### src/rtl/shift_sequencer.sv
// Multi-cycle shift controller: applies the single-step 16-bit shifter once
// per clock until the captured amount is used up, then pulses done for one
// cycle. One request is handled at a time; start is ignored while busy.
module shift_sequencer #(
    parameter int unsigned AMT_W = 4
) (
    input  logic             clk,
    input  logic             reset,
    input  logic             start,
    input  logic [15:0]      in,
    input  logic [1:0]       op,
    input  logic [AMT_W-1:0] amount,
    output logic             busy,
    output logic             done,
    output logic [15:0]      out
);

    typedef enum logic [1:0] {
        IDLE  = 2'd0,
        SHIFT = 2'd1,
        DONE  = 2'd2
    } state_t;

    state_t           state;
    state_t           state_next;
    logic [15:0]      acc;
    logic [1:0]       op_q;
    logic [AMT_W-1:0] cnt;
    logic [15:0]      step;
    logic             no_shift;
    logic             last_step;

    // Single-step shifter applied to the accumulator with the captured code
    always_comb begin
        step = acc;
        case (op_q)
            2'b00:   step = acc;
            2'b01:   step = {acc[14:0], 1'b0};
            2'b10:   step = {1'b0, acc[15:1]};
            default: step = {acc[15], acc[15:1]};
        endcase
    end

    // A pass code or zero amount means the request completes without shifting
    always_comb begin
        no_shift  = (op == 2'b00) || (amount == '0);
        last_step = (cnt == AMT_W'(1));
    end

    // State register
    always_ff @(posedge clk) begin
        if (reset) begin
            state <= IDLE;
        end else begin
            state <= state_next;
        end
    end

    // Next-state decode and status outputs
    always_comb begin
        state_next = state;
        busy       = 1'b0;
        done       = 1'b0;
        case (state)
            IDLE: begin
                if (start) begin
                    state_next = no_shift ? DONE : SHIFT;
                end
            end
            SHIFT: begin
                busy = 1'b1;
                if (last_step) begin
                    state_next = DONE;
                end
            end
            DONE: begin
                done       = 1'b1;
                state_next = IDLE;
            end
            default: state_next = IDLE;
        endcase
    end

    // Datapath: capture on accepted start, shift each SHIFT cycle, and load
    // the result register on the edge that enters DONE
    always_ff @(posedge clk) begin
        if (reset) begin
            acc  <= '0;
            op_q <= '0;
            cnt  <= '0;
            out  <= '0;
        end else begin
            case (state)
                IDLE: begin
                    if (start) begin
                        acc  <= in;
                        op_q <= op;
                        cnt  <= amount;
                        if (no_shift) begin
                            out <= in;
                        end
                    end
                end
                SHIFT: begin
                    acc <= step;
                    cnt <= cnt - AMT_W'(1);
                    if (last_step) begin
                        out <= step;
                    end
                end
                default: begin
                end
            endcase
        end
    end

endmodule

### config.mk
export PLATFORM = ihp-sg13g2
export DESIGN_NAME = shift_sequencer
export DESIGN_NICKNAME = d
export VERILOG_FILES = /design/src/rtl/shift_sequencer.sv
export SDC_FILE = /design/constraint.sdc
export NUM_CORES = 1
export LEC_CHECK = 0
export ABC_AREA = 1
export ABC_CLOCK_PERIOD_IN_PS = 800
export BUFFER_PORTS_ARGS = -buffer_cell sg13g2_buf_2
export CORE_UTILIZATION = 32
export CTS_CLUSTER_SIZE = 8
export DETAILED_ROUTE_END_ITERATION = 6
export PLACE_DENSITY = 0.52
export SLEW_MARGIN = 20
export SYNTH_ARGS = -nofsm -noshare
export SYNTH_HDL_FRONTEND = slang
export SYNTH_SLANG_ARGS = --single-unit
### constraint.sdc
create_clock -name clk -period 0.8 [get_ports clk]
set_input_delay 0.16 -clock clk [delete_from_list [all_inputs] [get_ports clk]]
set_output_delay 0.16 -clock clk [all_outputs]
set_load 0.1 [all_outputs]
==> flow_summary.toml <==
[run_status]
status = "finished, violations left"
violations = "negative setup slack"

[global_routing]
grt.overflow.total = 0
grt_pass1_wl_mm = 14.81
grt_pass1_vias = 2522
antenna_found_initial = 0
grt_max_degree = 9
track_usage_pct = 5.557

[die]
num_tap_cells = 0
initial_core_util_pct = 33.20
die-area_sq_mm = 0.02315
row_count = 30
die_height_um = 152.1
coreArea_sq_mm = 0.01323
die_w_um = 152.1
ioPinCount = 43

[power_and_ir_drop]
pwr-share-comb_pct = 34.9
fin_total_pwr_uw = 6486
p_per_area_mw_per_mm2 = 970.9
sequentialPowerShare_pct = 49.5
clock_power_share_pct = 15.6
p_int_uw = 4596
sw_frac_of_total_pct = 29.14
p_switching_uw = 1890
leakagePower_uw = 0.4540
ir_drop_mv = 14.39

[cells_and_area]
seq_area_sq_mm = 0.001961
syn_to_final_growth_pct = 52.15
num_antenna_cells = 0
multiInputGateArea_sq_mm = 0.002302
nets = 512
drive_above_1_share_pct = 35.37
n_fill_cell = 813

[clocking]
cts_root_buffer = "buf_4"
cts_tree = "built"
cts_hold_buf = 0
cts_sinks = 40
cts_buffers = 9
clk_latency_ns = 0.23
htreeDepth = 3
clkTransAtPathRegs_ns = 0.04
clockBufferDepth = 2

[timing]
maxSlewHeadroom_pct = 92.30
drv_fanout = 0
drv_slew = 0
fin_tns_setup_ns = -4.628
worst_pin_slew_ns = 0.1930
finalSetupViolations = 38
finalCriticalPeriod_ns = 0.9670
period_share_pct = 120.9
rsz0062_at_grt = "yes"
hold_violations = 0
final.setup.worst_slack_ns = -0.1670
fin_worst_skew_ns = 0.003457
fmax_ghz = 1.034

[yosys]
yosysSeqAreaShare_pct = 44.63
synthesis.area_sq_mm = 0.004391
synth_xor_xnor_area_share_pct = 0.3306
synth_comb_area_leader = "simple AND/OR/NAND/NOR gates"
muxShareOfSynthArea_pct = 0
yosysWarnings = 1
yosys.area_share.simple_pct = 28.76
synth_cell_types = 22
avgSynthCellArea_sq_um = 12.95
synth_compound_area_share_pct = 16.36
syn_inst = 339
ys_seq_elements = 40

[critical_path]
crit_fanout = 8
end_kind = "flip-flop"
critPathLaunchType = "flip-flop"
arrival_ns = 1.08
rr_worst_depth = 9
crit_required_ns = 0.91
crit_type = "flip-flop to flip-flop"

[drt]
vias_per_cell = 4.746
wl_metal3_mm = 3.996
wl_metal4_um = 130
drt_wl_total_mm = 9.293
num_vias = 2335
antenna_left = 0
first_pass_iters = 4
drc = 0
wl_metal2_mm = 5.166
routedWlPerCell_um = 18.89
drt_iter0_markers = 81

[place]
dp_hpwl_mm = 6.898
portBuffers = 42
globalplace.congestion = 0.4958

[min_path]
hold_path_class = "primary input to flip-flop"
holdPathStages = 3

[run]
cap_violations = 0
## synthesized netlist by cell type
cell type  count  area share, %
a21oi_1       55             11
a22oi_1        1           0.25
buf_1          7            1.2
buf_2          4           0.83
buf_4          4            1.3
buf_8          2            1.1
dfrbpq_1      40             45
inv_1         38            4.7
inv_2          1           0.17
inv_4          2           0.50
nand2_1      103             17
nand2_2        3           0.74
nand2b_1      15            3.1
nand3_1        5            1.0
nand3b_1       1           0.29
nor2_1        11            1.8
nor2_2         3           0.74
nor2b_1       18            3.7
nor2b_2        1           0.29
o21ai_1       23            4.8
tiehi          1           0.17
xor2_1         1           0.33
## per-layer routing
layer / vias up / global-route usage (%) / share of wire (%)
Metal1: 1355 / - / -
Metal2: 963 / 13.92 / 56
Metal3: 17 / 8.876 / 43
Metal4: 0 / 0.03928 / 1.4
Metal5: - / 0 / 0
## layout by cell type (no fill, tap or decap), types with 2 or more instances in the layout
master    netlist  layout
buf_8           2      27
a21oi_1        55      38
dfrbpq_1       40      39
nor2_1         11       6
buf_16          0       8
nor2b_2         1       5
a21oi_2         0      17
buf_2           4      34
nor2_2          3       8
nor2b_1        18      14
nand2b_1       15      15
buf_4           4      17
nand2_1       103      53
o21ai_1        23      23
nand2_2         3      53
nand3_1         5       5
buf_1           7      45
tiehi           1      40
inv_2           1       2
inv_1          38      37
## sequential cells by signal (all words and copies together), names as in the netlist
name and count:
op_q 2, acc 16, state 2, cnt 4, out 16
## power by group through the flow
stage	Sequential [uW]	Clock [uW]	Combinational, uW
floorplan	3600	0	812
global placement	3220	0	1710
detailed placement	3220	0	1720
CTS	3190	1050	2050
global route	3240	1140	2440
finish	3210	1010	2260
## per-stage QoR
stage                     setup slack, ns  std cells  hold WS (ns)  area [sq um]  util [%]
after global placement            -0.1854        468        0.3351          5634     42.59
after CTS                         -0.1719        491        0.1583          6340     47.93
after floorplan                   -0.1700        378        0.2127          4745         -
after global routing              -0.2391        492        0.1608          6681     50.51
final                             -0.1670        492        0.1680          6681     50.51
after detailed placement          -0.2279        468        0.3324          5634     42.59
## layout make-up
| type | count | area share, % |
|---|---|---|
| Multi-Input combinational cell | 240 | 34.47 |
| Sequential cell | 40 | 29.36 |
| Timing Repair Buffer | 115 | 25.45 |
| Tie cell | 40 | 4.345 |
| Inverter | 41 | 3.666 |
| Clock buffer | 16 | 2.716 |
## critical path, cell delays in order (launching register included)
cell and delay, ns:
dfrbpq_1 0.18, inv_2 0.04, nand2_2 0.12, buf_8 0.12
buf_16 0.08, buf_16 0.07, nand2b_1 0.05, nand2_2 0.07
nand2_2 0.03, nor2b_1 0.08
## cell families (layout without fill, tap and decap cells)
logic type      Yosys count  after routing
simple gates            160            160
compound gates           79             79
buf+inv                  58            172
flops                    40             40
other cells               1             40
xor+xnor                  1              1
## worst paths after layout
check,from,endpoint,slack (ns)
min,reset,state[1],0.17
max,state[1],out[6],-0.17
min reg2reg,acc[0],acc[0],0.35
max reg2reg,state[1],out[6],-0.17
## timing repair
action,4_1_cts,5_1_grt
pin swaps,24,11
resized for setup,67,59
setup endpoints to repair,57,52
setup buffers,11,3
Note: power is estimated with default switching activity, not from simulation.
